===== src/rtl/exu_wb_arbiter.sv =====
// -----------------------------------------------------------------------------
// exu_wb_arbiter
//
// Shares the single register-file write port among the EXU result producers
// (index 0=ALU, 1=MUL, 2=DIV, 3=LSU). Each producer hands its result over
// through a valid/ready handshake into its own 1-entry hold buffer. A
// round-robin arbiter drains one occupied buffer per cycle onto a registered
// writeback bus that feeds the IDU1 register file and its WB forwarding path.
//
// Parameters
//   XLEN     data width of results and wb_data
//   NUM_SRC  number of producers
//
// Ports
//   clk          in   core clock
//   rst_n        in   asynchronous active-low reset
//   src_valid    in   [NUM_SRC]       producer i presents a result
//   src_data     in   [NUM_SRC*XLEN]  result of producer i, bits [i*XLEN +: XLEN]
//   src_rd_addr  in   [NUM_SRC*5]     destination register of producer i, bits [i*5 +: 5]
//   src_ready    out  [NUM_SRC]       hold buffer i can accept this cycle
//   wb_data      out  [XLEN]          writeback data (registered)
//   wb_rd_addr   out  [5]             writeback register index (registered)
//   wb_rd_wr_en  out                  writeback strobe, one cycle per write (registered)
//   wb_pending   out  [NUM_SRC]       hold buffer i occupied
//   wb_busy      out                  any hold buffer occupied
//
// Timing: a result accepted at edge C is granted at edge C+1 at the earliest,
// so wb_rd_wr_en is visible two cycles after src_valid was first presented.
// A buffer that is drained and refilled in the same cycle lets a lone
// producer sustain one result per cycle.
// -----------------------------------------------------------------------------
module exu_wb_arbiter #(
  parameter int XLEN    = 32,
  parameter int NUM_SRC = 4
) (
  input  logic                    clk,
  input  logic                    rst_n,
  input  logic [NUM_SRC-1:0]      src_valid,
  input  logic [NUM_SRC*XLEN-1:0] src_data,
  input  logic [NUM_SRC*5-1:0]    src_rd_addr,
  output logic [NUM_SRC-1:0]      src_ready,
  output logic [XLEN-1:0]         wb_data,
  output logic [4:0]              wb_rd_addr,
  output logic                    wb_rd_wr_en,
  output logic [NUM_SRC-1:0]      wb_pending,
  output logic                    wb_busy
);

  localparam int              PTR_W    = (NUM_SRC > 1) ? $clog2(NUM_SRC) : 1;
  localparam logic [PTR_W-1:0] LAST_IDX = PTR_W'(NUM_SRC - 1);

  // ---------------------------------------------------------------------------
  // State
  // ---------------------------------------------------------------------------
  logic [NUM_SRC-1:0] hold_v;                 // buffer i holds a result
  logic [XLEN-1:0]    hold_data [NUM_SRC];    // buffered result payloads
  logic [4:0]         hold_rd   [NUM_SRC];    // buffered destination indices
  logic [PTR_W-1:0]   rr_ptr;                 // first index searched next cycle

  // ---------------------------------------------------------------------------
  // Arbitration
  // ---------------------------------------------------------------------------
  logic [NUM_SRC-1:0] grant;
  logic               any_grant;
  logic [PTR_W-1:0]   win_idx;

  // Search from rr_ptr upward with wrap-around; the first occupied buffer
  // wins. Only registered state is looked at, so grant never depends on
  // this cycle's src_valid.
  always_comb begin : arb_search
    logic [PTR_W-1:0] cand;
    // NOTE: every variable written here gets a default first, so no path
    // through the loop can leave one unassigned and infer a latch.
    grant     = '0;
    any_grant = 1'b0;
    win_idx   = '0;
    cand      = '0;
    for (int k = 0; k < NUM_SRC; k++) begin
      cand = PTR_W'((int'(rr_ptr) + k) % NUM_SRC);
      if (!any_grant && hold_v[cand]) begin
        any_grant   = 1'b1;
        grant[cand] = 1'b1;
        win_idx     = cand;
      end
    end
  end

  // ---------------------------------------------------------------------------
  // Handshake
  // ---------------------------------------------------------------------------
  logic [NUM_SRC-1:0] accept;

  // A buffer can take a new result when it is empty or is being drained this
  // cycle. rst_n is folded in so producers see ready low for the whole reset
  // window; with hold_v cleared, ready would otherwise read high.
  assign src_ready = (~hold_v | grant) & {NUM_SRC{rst_n}};
  assign accept    = src_valid & src_ready;

  // Occupancy: a grant empties the buffer, an accept (possibly in the same
  // cycle) fills it again.
  always_ff @(posedge clk or negedge rst_n) begin
    if (!rst_n) begin
      hold_v <= '0;
    end else begin
      // NOTE: sequential state uses non-blocking assignments so every flop
      // samples the pre-edge values regardless of block evaluation order.
      hold_v <= (hold_v & ~grant) | accept;
    end
  end

  // Payload loads only on accept.
  // NOTE: the payload arrays have no reset; they are only ever observed
  // through hold_v, which is reset, so clearing them would add reset fan-out
  // for no functional effect.
  always_ff @(posedge clk) begin
    for (int i = 0; i < NUM_SRC; i++) begin
      if (accept[i]) begin
        hold_data[i] <= src_data[i*XLEN +: XLEN];
        hold_rd[i]   <= src_rd_addr[i*5 +: 5];
      end
    end
  end

  // Pointer moves to just past the winner; with no grant it holds so the
  // next occupied buffer in rotation order is searched first.
  always_ff @(posedge clk or negedge rst_n) begin
    if (!rst_n) begin
      rr_ptr <= '0;
    end else if (any_grant) begin
      rr_ptr <= (win_idx == LAST_IDX) ? '0 : win_idx + PTR_W'(1);
    end
  end

  // ---------------------------------------------------------------------------
  // Writeback register
  // ---------------------------------------------------------------------------
  logic [XLEN-1:0] win_data;
  logic [4:0]      win_rd;

  assign win_data = hold_data[win_idx];
  assign win_rd   = hold_rd[win_idx];

  // A granted x0 result still consumes its slot but produces no strobe, and
  // leaves data/addr untouched so the forwarding path keeps its last value.
  always_ff @(posedge clk or negedge rst_n) begin
    if (!rst_n) begin
      wb_data     <= '0;
      wb_rd_addr  <= '0;
      wb_rd_wr_en <= 1'b0;
    end else if (any_grant) begin
      wb_rd_wr_en <= (win_rd != 5'd0);
      if (win_rd != 5'd0) begin
        wb_data    <= win_data;
        wb_rd_addr <= win_rd;
      end
    end else begin
      wb_rd_wr_en <= 1'b0;
    end
  end

  // ---------------------------------------------------------------------------
  // Status
  // ---------------------------------------------------------------------------
  assign wb_pending = hold_v;
  assign wb_busy    = |hold_v;

endmodule


===== config.mk =====
export PLATFORM = asap7
export DESIGN_NAME = exu_wb_arbiter
export DESIGN_NICKNAME = d
export VERILOG_FILES = /design/src/rtl/exu_wb_arbiter.sv
export SDC_FILE = /design/constraint.sdc
export NUM_CORES = 1
export LEC_CHECK = 0
export BUFFER_PORTS_ARGS = -buffer_cell BUFx2_ASAP7_75t_R
export CORE_UTILIZATION = 60
export CORNER = TC
export DETAILED_ROUTE_END_ITERATION = 6
export GPL_ROUTABILITY_DRIVEN = 0
export PLACE_DENSITY = 0.87
export SETUP_SLACK_MARGIN = 20.0
export SYNTH_ARGS = -nofsm -noshare
export SYNTH_HDL_FRONTEND = slang
export SYNTH_SLANG_ARGS = --single-unit

===== constraint.sdc =====
# times in ps, capacitances in fF
create_clock -name clk -period 1160 [get_ports clk]
set_clock_uncertainty 15 [all_clocks]
set_input_delay 58 -clock clk [delete_from_list [all_inputs] [get_ports clk]]
set_output_delay 58 -clock clk [all_outputs]
set_load 5 [all_outputs]

===== asap7_excerpts/config.mk =====
# From asap7/config.mk (excerpt)
# A value set with ?= is a default, which the design's own settings replace.
export DONT_USE_CELLS          = *x1p*_ASAP7* *xp*_ASAP7*
export DONT_USE_CELLS          += SDF* ICG*
export PLACE_DENSITY ?= 0.60
export MIN_ROUTING_LAYER       ?= M2
export MIN_CLK_ROUTING_LAYER   ?= M4
export MAX_ROUTING_LAYER       ?= M7

===== asap7_excerpts/tech.lef =====
# From asap7/lef/asap7_tech_1x_201209.lef (excerpt)
LAYER M2
  TYPE ROUTING ;
  DIRECTION HORIZONTAL ;
  WIDTH 0.018 ;
  PITCH 0.045 0.036 ;
END M2
LAYER M3
  TYPE ROUTING ;
  DIRECTION VERTICAL ;
  PITCH 0.036 ;
  WIDTH 0.018 ;
END M3
LAYER M4
  TYPE ROUTING ;
  DIRECTION HORIZONTAL ;
  PITCH 0.048 ;
  WIDTH 0.024 ;
END M4
LAYER M5
  TYPE ROUTING ;
  DIRECTION VERTICAL ;
  PITCH 0.048 ;
  WIDTH 0.024 ;
END M5
LAYER M6
  TYPE ROUTING ;
  DIRECTION HORIZONTAL ;
  PITCH 0.064 ;
  WIDTH 0.032 ;
END M6
LAYER M7
  TYPE ROUTING ;
  DIRECTION VERTICAL ;
  PITCH 0.064 ;
  WIDTH 0.032 ;
  TYPE ROUTING ;
  DIRECTION VERTICAL ;
END M7
# From asap7/lef/asap7sc7p5t_28_R_1x_220121a.lef (excerpt)
SITE asap7sc7p5t
  CLASS CORE ;
  SIZE 0.054 BY 0.270 ;
END asap7sc7p5t

===== asap7_excerpts/setRC.tcl =====
# From asap7/setRC.tcl (excerpt)
# Resistance in kohm and capacitance in fF, per um of wire. Final timing uses extracted values instead.
set_layer_rc -layer M2 -resistance 4.62311E-02 -capacitance 1.84542E-01
set_layer_rc -layer M3 -resistance 3.63251E-02 -capacitance 1.53955E-01
set_layer_rc -layer M4 -resistance 2.03083E-02 -capacitance 1.89434E-01
set_layer_rc -layer M5 -resistance 1.93005E-02 -capacitance 1.71593E-01
set_layer_rc -layer M6 -resistance 1.18619E-02 -capacitance 1.76146E-01
set_layer_rc -layer M7 -resistance 1.25311E-02 -capacitance 1.47030E-01
set_wire_rc -signal -resistance 3.23151E-02 -capacitance 1.73323E-01
set_wire_rc -clock -resistance 5.13971E-02 -capacitance 1.44549E-01

===== asap7_excerpts/cells.lib =====
/* An excerpt, not the whole library; the values are those that the flow read. Cells: for some kinds
   of gate, the type with the most total area after synthesis of run 1. It also covers part of the
   worst setup path after synthesis of run 1. Delay tables are given for some arcs of that path, cut
   to the rows and columns near its slews and loads. Of an arc's conditions, only those that set its
   delay on the path are kept. All files have the units and conditions of the first. Everything else
   is left out. */
/* asap7/lib/NLDM/asap7sc7p5t_AO_RVT_TT_nldm_211120.lib.gz */
library (asap7sc7p5t_AO_RVT_TT_nldm_211120) {
  delay_model : table_lookup;
  capacitive_load_unit (1,ff);
  leakage_power_unit : "1pW";
  time_unit : "1ps";
  voltage_unit : "1V";
  nom_temperature : 25;
  nom_voltage : 0.7;
  operating_conditions (PVT_0P7V_25C) {
    process : 1;
    temperature : 25;
    voltage : 0.7;
  }
  lu_table_template (delay_template_7x7_x1) {
    variable_1 : input_net_transition;
    variable_2 : total_output_net_capacitance;
  }
  cell (AO21x1_ASAP7_75t_R) {
    area : 0.08748;
    leakage_power () {
      value : 121.333;
    }
    pin (Y) {
      direction : output;
      function : "(A1 * A2) + (B)";
    }
    pin (A1) {
      direction : input;
      capacitance : 0.556025;
    }
    pin (A2) {
      direction : input;
      capacitance : 0.57002;
    }
    pin (B) {
      direction : input;
      capacitance : 0.570737;
    }
  }
  cell (AO222x2_ASAP7_75t_R) {
    area : 0.17496;
    pin (Y) {
      direction : output;
      function : "(A1 * A2) + (B1 * B2) + (C1 * C2)";
      timing () {
        related_pin : "C1";
        timing_sense : positive_unate;
        timing_type : combinational;
        when : "(A1 * !A2 * B1 * !B2 * C2)";
        cell_fall (delay_template_7x7_x1) {
          index_1 ("10, 20");
          index_2 ("2.88, 5.76");
          values ( \
            "45.2972, 52.2384", \
            "47.8079, 54.7356" \
          );
        }
      }
    }
    pin (A1) {
      direction : input;
      capacitance : 0.547959;
    }
    pin (A2) {
      direction : input;
      capacitance : 0.514666;
    }
    pin (B1) {
      direction : input;
      capacitance : 0.544398;
    }
    pin (B2) {
      direction : input;
      capacitance : 0.499046;
    }
    pin (C1) {
      direction : input;
      capacitance : 0.589144;
    }
    pin (C2) {
      direction : input;
      capacitance : 0.545787;
    }
  }
}
/* asap7/lib/NLDM/asap7sc7p5t_INVBUF_RVT_TT_nldm_220122.lib.gz */
library (asap7sc7p5t_INVBUF_RVT_TT_nldm_211120) {
  lu_table_template (delay_template_7x7_x1) {
    variable_1 : input_net_transition;
    variable_2 : total_output_net_capacitance;
  }
  cell (BUFx6f_ASAP7_75t_R) {
    area : 0.1458;
    pin (Y) {
      direction : output;
      function : "A";
      timing () {
        related_pin : "A";
        timing_sense : positive_unate;
        timing_type : combinational;
        cell_fall (delay_template_7x7_x1) {
          index_1 ("20, 40, 80, 160");
          index_2 ("2.88, 5.76, 11.52");
          values ( \
            "21.2604, 23.4789, 27.2467", \
            "27.2737, 29.6023, 33.501", \
            "35.5785, 38.1133, 42.1747", \
            "46.8189, 49.6562, 54.0969" \
          );
        }
      }
    }
    pin (A) {
      direction : input;
      capacitance : 1.20287;
    }
  }
}
/* asap7/lib/NLDM/asap7sc7p5t_OA_RVT_TT_nldm_211120.lib.gz */
library (asap7sc7p5t_OA_RVT_TT_nldm_211120) {
  lu_table_template (delay_template_7x7_x1) {
    variable_1 : input_net_transition;
    variable_2 : total_output_net_capacitance;
  }
  cell (OA211x2_ASAP7_75t_R) {
    area : 0.11664;
    pin (Y) {
      direction : output;
      function : "(A1 * B * C) + (A2 * B * C)";
      timing () {
        related_pin : "B";
        timing_sense : positive_unate;
        timing_type : combinational;
        when : "(A1 * A2 * C)";
        cell_fall (delay_template_7x7_x1) {
          index_1 ("10, 20, 40");
          index_2 ("1.44, 2.88, 5.76");
          values ( \
            "36.8354, 40.8781, 47.2683", \
            "40.1358, 44.159, 50.5925", \
            "47.7278, 51.6978, 58.1822" \
          );
        }
      }
    }
    pin (A1) {
      direction : input;
      capacitance : 0.488092;
    }
    pin (A2) {
      direction : input;
      capacitance : 0.516908;
    }
    pin (B) {
      direction : input;
      capacitance : 0.393812;
    }
    pin (C) {
      direction : input;
      capacitance : 0.404454;
    }
  }
}
/* asap7/lib/NLDM/asap7sc7p5t_SEQ_RVT_TT_nldm_220123.lib */
library (asap7sc7p5t_SEQ_RVT_TT_nldm_220123) {
  lu_table_template (delay_template_7x7) {
    variable_1 : input_net_transition;
    variable_2 : total_output_net_capacitance;
  }
  cell (DFFASRHQNx1_ASAP7_75t_R) {
    area : 0.37908;
    pin (QN) {
      direction : output;
      function : "IQN";
      timing () {
        related_pin : "CLK";
        timing_sense : non_unate;
        timing_type : rising_edge;
        cell_fall (delay_template_7x7) {
          index_1 ("5, 10");
          index_2 ("2.88, 5.76, 11.52");
          values ( \
            "67.2161, 80.6453, 102.26", \
            "68.9454, 82.3745, 103.994" \
          );
        }
      }
    }
    pin (CLK) {
      direction : input;
      capacitance : 0.462899;
    }
    pin (D) {
      direction : input;
      capacitance : 0.561679;
    }
    pin (RESETN) {
      direction : input;
      capacitance : 0.73979;
    }
    pin (SETN) {
      direction : input;
      capacitance : 1.07945;
    }
    ff (IQN,IQNN) {
      clear : "!SETN";
      clocked_on : "CLK";
      next_state : "!D";
      preset : "!RESETN";
    }
  }
  cell (DFFHQNx1_ASAP7_75t_R) {
    area : 0.2916;
    leakage_power () {
      value : 229.737;
    }
    pin (QN) {
      direction : output;
      function : "IQN";
    }
    pin (CLK) {
      direction : input;
      capacitance : 0.474736;
    }
    pin (D) {
      direction : input;
      capacitance : 0.558822;
    }
    ff (IQN,IQNN) {
      clocked_on : "CLK";
      next_state : "!D";
    }
  }
}
/* asap7/lib/NLDM/asap7sc7p5t_SIMPLE_RVT_TT_nldm_211120.lib.gz */
library (asap7sc7p5t_SIMPLE_RVT_TT_nldm_211120) {
  lu_table_template (delay_template_7x7_x1) {
    variable_1 : input_net_transition;
    variable_2 : total_output_net_capacitance;
  }
  cell (AND2x4_ASAP7_75t_R) {
    area : 0.1458;
    pin (Y) {
      direction : output;
      function : "(A * B)";
      timing () {
        related_pin : "A";
        timing_sense : positive_unate;
        timing_type : combinational;
        cell_fall (delay_template_7x7_x1) {
          index_1 ("20, 40, 80");
          index_2 ("2.88, 5.76");
          values ( \
            "24.7494, 27.8549", \
            "31.4456, 34.5488", \
            "40.9609, 44.3947" \
          );
        }
      }
    }
    pin (A) {
      direction : input;
      capacitance : 1.02282;
    }
    pin (B) {
      direction : input;
      capacitance : 0.986417;
    }
  }
  cell (NAND2x2_ASAP7_75t_R) {
    area : 0.1458;
    pin (Y) {
      direction : output;
      function : "(!A) + (!B)";
      timing () {
        related_pin : "A";
        timing_sense : negative_unate;
        timing_type : combinational;
        cell_rise (delay_template_7x7_x1) {
          index_1 ("20, 40");
          index_2 ("1.44, 2.88, 5.76, 11.52");
          values ( \
            "15.6461, 18.69, 24.5359, 36.0475", \
            "21.1904, 25.2834, 32.0861, 43.7188" \
          );
        }
      }
    }
    pin (A) {
      direction : input;
      capacitance : 1.92205;
    }
    pin (B) {
      direction : input;
      capacitance : 2.03952;
    }
  }
  cell (NOR2x1_ASAP7_75t_R) {
    area : 0.08748;
    leakage_power () {
      value : 82.0628;
    }
    pin (Y) {
      direction : output;
      function : "(!A * !B)";
    }
    pin (A) {
      direction : input;
      capacitance : 1.00136;
    }
    pin (B) {
      direction : input;
      capacitance : 1.01718;
    }
  }
  cell (OR2x6_ASAP7_75t_R) {
    area : 0.17496;
    pin (Y) {
      direction : output;
      function : "(A) + (B)";
      timing () {
        related_pin : "B";
        timing_sense : positive_unate;
        timing_type : combinational;
        cell_fall (delay_template_7x7_x1) {
          index_1 ("10, 20, 40");
          index_2 ("2.88, 5.76");
          values ( \
            "27.1127, 29.956", \
            "29.7347, 32.5773", \
            "34.6605, 37.5154" \
          );
        }
      }
    }
    pin (A) {
      direction : input;
      capacitance : 1.01676;
    }
    pin (B) {
      direction : input;
      capacitance : 1.00292;
    }
  }
}

== The excerpt's cells in the synthesized netlist of run 1 ==
{| class="wikitable"
|+ Instances and area
! library cell !! count !! area (µm²)
|-
| DFFHQNx1 || 148 || 43.157
|-
| AO21x1 || 216 || 18.896
|-
| DFFASRHQNx1 || 44 || 16.680
|-
| NOR2x1 || 145 || 12.685
|-
| OA211x2 || 44 || 5.132
|-
| BUFx6f || 6 || 0.875
|-
| AND2x4 || 2 || 0.292
|-
| AO222x2 || 1 || 0.175
|-
| OR2x6 || 1 || 0.175
|-
| NAND2x2 || 1 || 0.146
|-
| other types (22) || 360 || 31.376
|-
| all cells || 968 || 129.587
|}

== Slew, load and delay along the worst setup path after synthesis of run 1 ==
OpenSTA, ideal clock, no wires.

* Kind: register to register
* Clock arrival at the launching flip-flop: 0.0 ps

{| class="wikitable"
|+ Arc by arc
! library cell !! timing arc !! edge in and out !! slew at the input (ps) !! output load (fF) !! arc delay (ps) !! arrival at the output (ps)
|-
| DFFASRHQNx1 || CLK to QN || rise to fall || 0.0 || 4.75 || 74.2 || 74.2
|-
| AND2x4 || A to Y || fall to fall || 50.1 || 2.66 || 33.6 || 107.8
|-
| AO222x2 || C1 to Y || fall to fall || 10.8 || 3.84 || 47.8 || 155.6
|-
| OR2x6 || B to Y || fall to fall || 24.3 || 3.71 || 31.6 || 187.2
|-
| OA211x2 || B to Y || fall to fall || 12.4 || 0.57 || 35.2 || 222.4
|-
| OR4x1 || D to Y || fall to fall || 12.6 || 3.93 || 52.9 || 275.3
|-
| NAND2x2 || A to Y || fall to rise || 35.5 || 3.68 || 25.6 || 300.9
|-
| OAI21x1 || A1 to Y || rise to fall || 28.4 || 7.30 || 32.2 || 333.1
|-
| BUFx6f || A to Y || fall to fall || 51.5 || 9.62 || 34.7 || 367.8
|-
| AOI21x1 || A2 to Y || fall to rise || 17.0 || 0.56 || 12.7 || 380.5
|}

* Arrival: 380.5 ps
* Required time: 1121.5 ps
* Path slack: 741.0 ps

==> results of run 1 <==
-- routing by layer --
layer / GRT usage / vias to the layer above
M1: - / 4257
M2: 0.330 / 5886
M3: 0.300 / 1033
M4: 0.0511 / 145
M5: 0.0386 / 0
M6: 0 / 0
M7: 0 / -
-- layout by cell type, fill, tap and decap left out --
master | Yosys | layout
BUFx2_ASAP7_75t_R | 70 | 501
AO21x1_ASAP7_75t_R | 216 | 216
DFFHQNx1_ASAP7_75t_R | 148 | 148
NOR2x1_ASAP7_75t_R | 145 | 145
OA21x2_ASAP7_75t_R | 77 | 77
AND3x1_ASAP7_75t_R | 74 | 74
INVx1_ASAP7_75t_R | 46 | 46
OA211x2_ASAP7_75t_R | 44 | 44
DFFASRHQNx1_ASAP7_75t_R | 44 | 44
TIEHIx1_ASAP7_75t_R | 1 | 44
AOI21x1_ASAP7_75t_R | 32 | 32
BUFx10_ASAP7_75t_R | 0 | 18
NAND2x1_ASAP7_75t_R | 12 | 12
AND4x1_ASAP7_75t_R | 9 | 9
INVx3_ASAP7_75t_R | 2 | 8
BUFx3_ASAP7_75t_R | 6 | 7
AND2x2_ASAP7_75t_R | 6 | 6
OAI21x1_ASAP7_75t_R | 5 | 5
OR3x1_ASAP7_75t_R | 4 | 4
NOR3x1_ASAP7_75t_R | 4 | 4
INVx2_ASAP7_75t_R | 2 | 2
AND2x4_ASAP7_75t_R | 2 | 2
AO22x2_ASAP7_75t_R | 2 | 2
OR4x1_ASAP7_75t_R | 2 | 2
OAI22x1_ASAP7_75t_R | 2 | 2
BUFx24_ASAP7_75t_R | 0 | 2
AO222x2_ASAP7_75t_R | 1 | 1
AOI22x1_ASAP7_75t_R | 1 | 1
OR2x6_ASAP7_75t_R | 1 | 1
OR4x2_ASAP7_75t_R | 1 | 1
NAND2x2_ASAP7_75t_R | 1 | 1
OR5x1_ASAP7_75t_R | 1 | 1
AO22x1_ASAP7_75t_R | 1 | 1
BUFx4_ASAP7_75t_R | 0 | 1
INVx6_ASAP7_75t_R | 0 | 1
BUFx4f_ASAP7_75t_R | 0 | 1
INVx5_ASAP7_75t_R | 0 | 1
CKINVDCx6p67_ASAP7_75t_R | 0 | 1
BUFx6f_ASAP7_75t_R | 6 | 1
-- kinds of logic after synthesis --
logic type      share of synthesized area
buf+inv                            0.0677
compound gates                      0.287
flops                               0.462
other cells                      0.000338
simple gates                        0.183
-- critical path: stages, from the launching register on --
cell                     delay, ps
DFFASRHQNx1_ASAP7_75t_R         90
AO22x2_ASAP7_75t_R              45
AOI22x1_ASAP7_75t_R             15
BUFx3_ASAP7_75t_R               86
NAND2x1_ASAP7_75t_R            142
OA211x2_ASAP7_75t_R             73
OR5x1_ASAP7_75t_R              123
OAI21x1_ASAP7_75t_R             31
BUFx3_ASAP7_75t_R               71
INVx3_ASAP7_75t_R               18
OAI22x1_ASAP7_75t_R             17
-- flip-flops by register name, summed over array words and instances, names as in the netlist --
name	cells
hold_data	128
hold_rd	20
rr_ptr	2
wb_data	32
wb_pending	4
wb_rd_addr	5
wb_rd_wr_en	1
-- metrics by stage --
step | std cells | setup WS [ps] | utilization
after CTS | 1533 | 406 | 0.787
after floorplan | 1011 | 741 | -
after global placement | 1245 | 416 | 0.672
final | 1577 | 403 | 0.802
after global routing | 1577 | 374 | 0.802
after detailed placement | 1245 | 410 | 0.672
-- how the worst min path moves through the flow --
stage | endpoint | slack [ps] | cells past startpoint
floorplan | rr_ptr[0] | 22 | 0
global placement | wb_data[18] | 43 | 1
detailed placement | wb_data[0] | 43 | 1
CTS | hold_data[2][22] | -21 | 2
global route | wb_pending[0] | 3 | 4
finish | wb_rd_addr[3] | 6 | 3
-- synthesized netlist by cell type (2+ instances only) --
library cell and n:
DFFASRHQNx1_ASAP7_75t_R 44, AND2x2_ASAP7_75t_R 6, NOR2x1_ASAP7_75t_R 145, OAI21x1_ASAP7_75t_R 5
AOI21x1_ASAP7_75t_R 32, OR4x1_ASAP7_75t_R 2, AO21x1_ASAP7_75t_R 216, BUFx3_ASAP7_75t_R 6
INVx3_ASAP7_75t_R 2, AND3x1_ASAP7_75t_R 74, INVx2_ASAP7_75t_R 2, AND2x4_ASAP7_75t_R 2
NAND2x1_ASAP7_75t_R 12, AND4x1_ASAP7_75t_R 9, OR3x1_ASAP7_75t_R 4, OA211x2_ASAP7_75t_R 44
INVx1_ASAP7_75t_R 46, AO22x2_ASAP7_75t_R 2, OA21x2_ASAP7_75t_R 77, BUFx6f_ASAP7_75t_R 6
BUFx2_ASAP7_75t_R 70, OAI22x1_ASAP7_75t_R 2, DFFHQNx1_ASAP7_75t_R 148, NOR3x1_ASAP7_75t_R 4
-- cell type report --
type	instances	area, µm²
clock buffer	23	4.84
clock inverter	9	1.01
fill	845	42.2
inverter	50	2.27
multi-input combinational	643	60.9
sequential	192	59.8
tap	108	3.15
tie	44	1.92
timing repair buffer	508	37.2
-- what timing repair did --
action	in CTS	in global routing
endpoints found under the setup margin	0	0
hold buffers	256	44
endpoints found under the hold margin	168	39
==> run summary, run 1 <==
====================================================================================================
Clock-pin slew reported for the worst setup and hold paths after clock tree synthesis .        19 ps
Max-Cap Viols .........................................................................            0
CP arrival ............................................................................       804 ps
Type of the worst setup path .......................................................... register to register
Cells after synthesis .................................................................          968
Placement Cell Area ...................................................................      143 µm²
Area delta synth->final ...............................................................        32.1%
Chip Height ...........................................................................      16.7 µm
Final period util .....................................................................        0.653
Drt total wl ..........................................................................      3570 µm
Maximum fanout along the worst path ...................................................           76
Clock root cell ....................................................................... BUFx4_ASAP7_75t_R
Worst hold path type .................................................................. input pin to async pin
Area share of the largest cell type after synthesis ...................................        0.333
Total number of nets in the final design ..............................................         1610
N_diodes ..............................................................................            0
Post-cts sizing count .................................................................            0
Global-route wire length before repair ................................................      5310 µm
Via count of the first global-routing pass ............................................        10400
Highest clock rate ....................................................................     1320 MHz
Synth warnings ........................................................................            1
CTS tree ..............................................................................        built
Number of design rule violations left after detail routing ............................            0
Global router's overall resource usage ................................................        0.147
M4 wire length ........................................................................       461 µm
Starting Density ......................................................................        0.607
DP HPWL ...............................................................................      2010 µm
Setup fix buffers added after clock tree synthesis ....................................            0
M2 WL .................................................................................      1160 µm
Endpoint of the lowest-slack register-to-register path ................................ wb_rd_addr[1]
Fin Setup TNS .........................................................................         0 ps
Std cell rows .........................................................................           54
Category of the worst setup path launch point .........................................     register
Clock Tree Buf Depth ..................................................................            2
Number of pins with negative max-slew slack in the final report .......................            0
Via density per instance ..............................................................         7.18
Kind of capture point of the worst setup path .........................................     register
Relative max-transition margin ........................................................        0.136
Count of clock tree sinks .............................................................          192
Initial detailed-routing violation count ..............................................          301
Async SR Flop Fraction ................................................................        0.229
Timing startpoint of the critical path ................................................ wb_pending[3]
Summed area of non-filler cells in the final layout ...................................      171 µm²
1st-pass router iterations ............................................................            4
Reg-to-Reg Start ...................................................................... wb_pending[3]
M3 layer wire length in the routed design .............................................      1820 µm
Data required time of the critical path ...............................................      1207 ps
Post-synthesis cell type count ........................................................           32
Post-synthesis sequential element count ...............................................          192
Highest Signal Layer ..................................................................           M5
Cell accounting for the most synthesized area ......................................... DFFHQNx1_ASAP7_75t_R
Fraction of the yosys area taken by sequential cells ..................................        0.462
Share of layout cells above drive strength 1 ..........................................        0.462
Total core area .......................................................................      213 µm²
Later-pin clock latency in the skew report ............................................        87 ps
Slack of the worst reg-to-reg path ....................................................       403 ps
Number of failing hold endpoints at the final stage ...................................            0
Hold_ws ...............................................................................      5.66 ps
Status ................................................................................    completed
Remaining global-route overflow .......................................................            0
Min cycle time layout .................................................................       757 ps
Count of nets left with antenna violations after detail routing .......................            0
Overall die width .....................................................................      16.7 µm
Setup-violating endpoint count in the final report ....................................            0
Mapped cell area ......................................................................      130 µm²
Total via count after detailed routing ................................................        11300
H-Tree Depth ..........................................................................            4
Post-synthesis average cell area ......................................................    0.134 µm²
IO Pins ...............................................................................          201
Actual transition at the worst max-transition pin .....................................       277 ps
End of the critical path .............................................................. wb_rd_addr[1]
Number of buffers inserted during clock tree synthesis ................................           17
Area of the die .......................................................................      279 µm²
Port Buffer Count .....................................................................          200
Routed wire per std cell ..............................................................      2.26 µm
Number of cells on the worst reg-to-reg path ..........................................           10
Synth area leaders .................................................................... DFFHQNx1_ASAP7_75t_R, AO21x1_ASAP7_75t_R, DFFASRHQNx1_ASAP7_75t_R
Pin count of the biggest net entering global routing ..................................           77
Setup repair after global routing missed its margin ...................................           no
Top_reg_cell synth .................................................................... DFFHQNx1_ASAP7_75t_R
====================================================================================================
Power of run 1 is not shown: default switching activity piles up to over one toggle a cycle in this logic, so the estimate is an artifact.
==> inputs of run 2 (changes only) <==
Settings changed: CORE_UTILIZATION 60 to 51, PLACE_DENSITY 0.87 to 0.79.
Clock period 1160 ps to 661 ps, I/O delays scaled along.
==> run 2 against run 1 <==
Count of clock-buffer cells in the layout unchanged; setup slack worse by 320 ps; die area up 15%; non-clock buffer count up 170; worst hold slack worse by 3.0 ps; core utilization down 6.1 points; first-iteration DRC count up 34%; highest routed layer unchanged; wire length up 3.1%; critical path depth down 1; flip-flop and latch count unchanged; global-route usage down 2.5 points; sequential share of layout area down 2.5 points.
==> run summary, run 2 (synthesis gave the netlist of run 1 again) <==
====================================================================================================
Status ................................................................................    completed
Clock Tree Buf Depth ..................................................................            2
1st-pass router iterations ............................................................            5
Worst hold path type .................................................................. input pin to register
Area taken by flip-flops and latches ..................................................     59.8 µm²
Most frequent cells in the layout ..................................................... BUFx2_ASAP7_75t_R, AO21x1_ASAP7_75t_R, DFFHQNx1_ASAP7_75t_R
IO Pins ...............................................................................          201
Clock root cell ....................................................................... BUFx4_ASAP7_75t_R
Chip Height ...........................................................................      17.9 µm
Total via count after detailed routing ................................................        12000
Share of layout cells above drive strength 1 ..........................................        0.518
Most frequent standard cell in the layout excluding fill and tap cells ................ BUFx2_ASAP7_75t_R
Number of buffers inserted during clock tree synthesis ................................           17
Actual transition at the worst max-transition pin .....................................       175 ps
Area taken by multi-input logic gates .................................................     60.9 µm²
Global-route wire length before repair ................................................      5060 µm
Count of nets left with antenna violations after detail routing .......................            0
Global router's overall resource usage ................................................        0.122
Via density per instance ..............................................................         6.86
Final period util .....................................................................        0.880
Post-cts sizing count .................................................................            0
Routed wire per std cell ..............................................................      2.10 µm
Area of the die .......................................................................      322 µm²
Worst hold start ......................................................................  src_data[0]
Reg-to-Reg Start ......................................................................    rr_ptr[1]
CTS tree ..............................................................................        built
Min cycle time layout .................................................................       582 ps
Number of failing hold endpoints at the final stage ...................................            0
CP arrival ............................................................................       631 ps
Initial detailed-routing violation count ..............................................          404
Area delta synth->final ...............................................................        42.2%
Data required time of the critical path ...............................................       710 ps
Drt total wl ..........................................................................      3680 µm
Overall die width .....................................................................      17.9 µm
Highest clock rate ....................................................................     1720 MHz
Kind of capture point of the worst setup path .........................................     register
Regs by FF count ...................................................................... hold_data x128, wb_data x32, hold_rd x20
Setup-violating endpoint count in the final report ....................................            0
Std cell rows .........................................................................           58
Number of flip-flops in the largest register ..........................................          128
Total core area .......................................................................      249 µm²
Timing startpoint of the critical path ................................................    rr_ptr[1]
Relative max-transition margin ........................................................        0.453
Maximum fanout along the worst path ...................................................           44
Fin Setup TNS .........................................................................         0 ps
Category of the worst setup path launch point .........................................     register
Via count of the first global-routing pass ............................................        10000
Total number of nets in the final design ..............................................         1780
Clock-pin slew reported for the worst setup and hold paths after clock tree synthesis .        21 ps
Number of pins with negative max-slew slack in the final report .......................            0
H-Tree Depth ..........................................................................            4
Number of design rule violations left after detail routing ............................            0
Pin count of the biggest net entering global routing ..................................           76
N_diodes ..............................................................................            0
Max-Cap Viols .........................................................................            0
Biggest register ......................................................................    hold_data
Setup repair after global routing missed its margin ...................................           no
DP HPWL ...............................................................................      2100 µm
Later-pin clock latency in the skew report ............................................        86 ps
FILL cells ............................................................................         1037
Remaining global-route overflow .......................................................            0
Port Buffer Count .....................................................................          200
Count of clock tree sinks .............................................................          192
Starting Density ......................................................................        0.521
Type of the worst setup path .......................................................... register to register
====================================================================================================
## run 2: changes by cell type in the layout (fill, tap and decap cells not counted)
cell / before / now
BUFx24_ASAP7_75t_R: 2 / 3
CKINVDCx5p33_ASAP7_75t_R: 0 / 1
BUFx2_ASAP7_75t_R: 501 / 667
INVx3_ASAP7_75t_R: 8 / 6
BUFx4f_ASAP7_75t_R: 1 / 0
INVx6_ASAP7_75t_R: 1 / 2
BUFx4_ASAP7_75t_R: 1 / 2
BUFx6f_ASAP7_75t_R: 1 / 4
CKINVDCx6p67_ASAP7_75t_R: 1 / 0
## run 2: layout make-up
| type | count | share of cell area |
|---|---|---|
| timing repair buffer | 678 | 0.271 |
| clock inverter | 8 | 0.00514 |
| multi-input combinational | 643 | 0.331 |
| clock buffer | 23 | 0.0275 |
| sequential | 192 | 0.325 |
| tie | 44 | 0.0104 |
| inverter | 50 | 0.0123 |
| tap | 116 | 0.0184 |
## run 2: final timing paths
| kind | slack [ps] | cells past startpoint | end |
|---|---|---|---|
| setup / recovery | 79 | 9 | wb_data[2] |
| hold / removal | 3 | 5 | hold_data[0][0] |
| setup reg to reg | 79 | 9 | wb_data[2] |
| hold reg to reg | 43 | 1 | wb_data[19] |
| max in group asynchronous | 516 | 5 | wb_data[30] |
| min in group asynchronous | 4 | 4 | wb_data[5] |
## run 2: worst max-delay path, cell delays in order (launching register included)
cell                     delay (ps)
DFFASRHQNx1_ASAP7_75t_R          84
AND2x4_ASAP7_75t_R               36
AO222x2_ASAP7_75t_R              49
OR2x6_ASAP7_75t_R                45
OA211x2_ASAP7_75t_R              49
OR4x1_ASAP7_75t_R                55
NAND2x2_ASAP7_75t_R              59
OAI21x1_ASAP7_75t_R              78
BUFx6f_ASAP7_75t_R               54
AOI21x1_ASAP7_75t_R              17
## run 2: timing repair
action	in CTS	in global routing
setup buffers	0	0
hold buffers	258	208
endpoints found under the hold margin	195	117
## run 2: routing by layer
metal / track usage / routed length [µm] / share of wire / vias to the layer above
M1: - / - / - / 4596
M2: 0.282 / 1250 / 0.34 / 6230
M3: 0.248 / 1870 / 0.51 / 1057
M4: 0.0320 / 419 / 0.11 / 147
M5: 0.0370 / 141 / 0.038 / 0
M6: 0 / 0 / 0 / 0
M7: 0 / 0 / 0 / -
## run 2: per-stage QoR
stage	utilization	hold WS [ps]	worst slack, ps	area [µm²]	std cells
floorplan	-	-3.11	242	131	1011
global placement	0.581	42.8	98.5	144	1257
detailed placement	0.581	43.1	92.5	144	1257
CTS	0.680	-47.4	90.7	169	1546
global route	0.741	-0.637	68.0	184	1754
finish	0.741	2.61	79.1	184	1754
Power of run 2 is left out for the same reason.
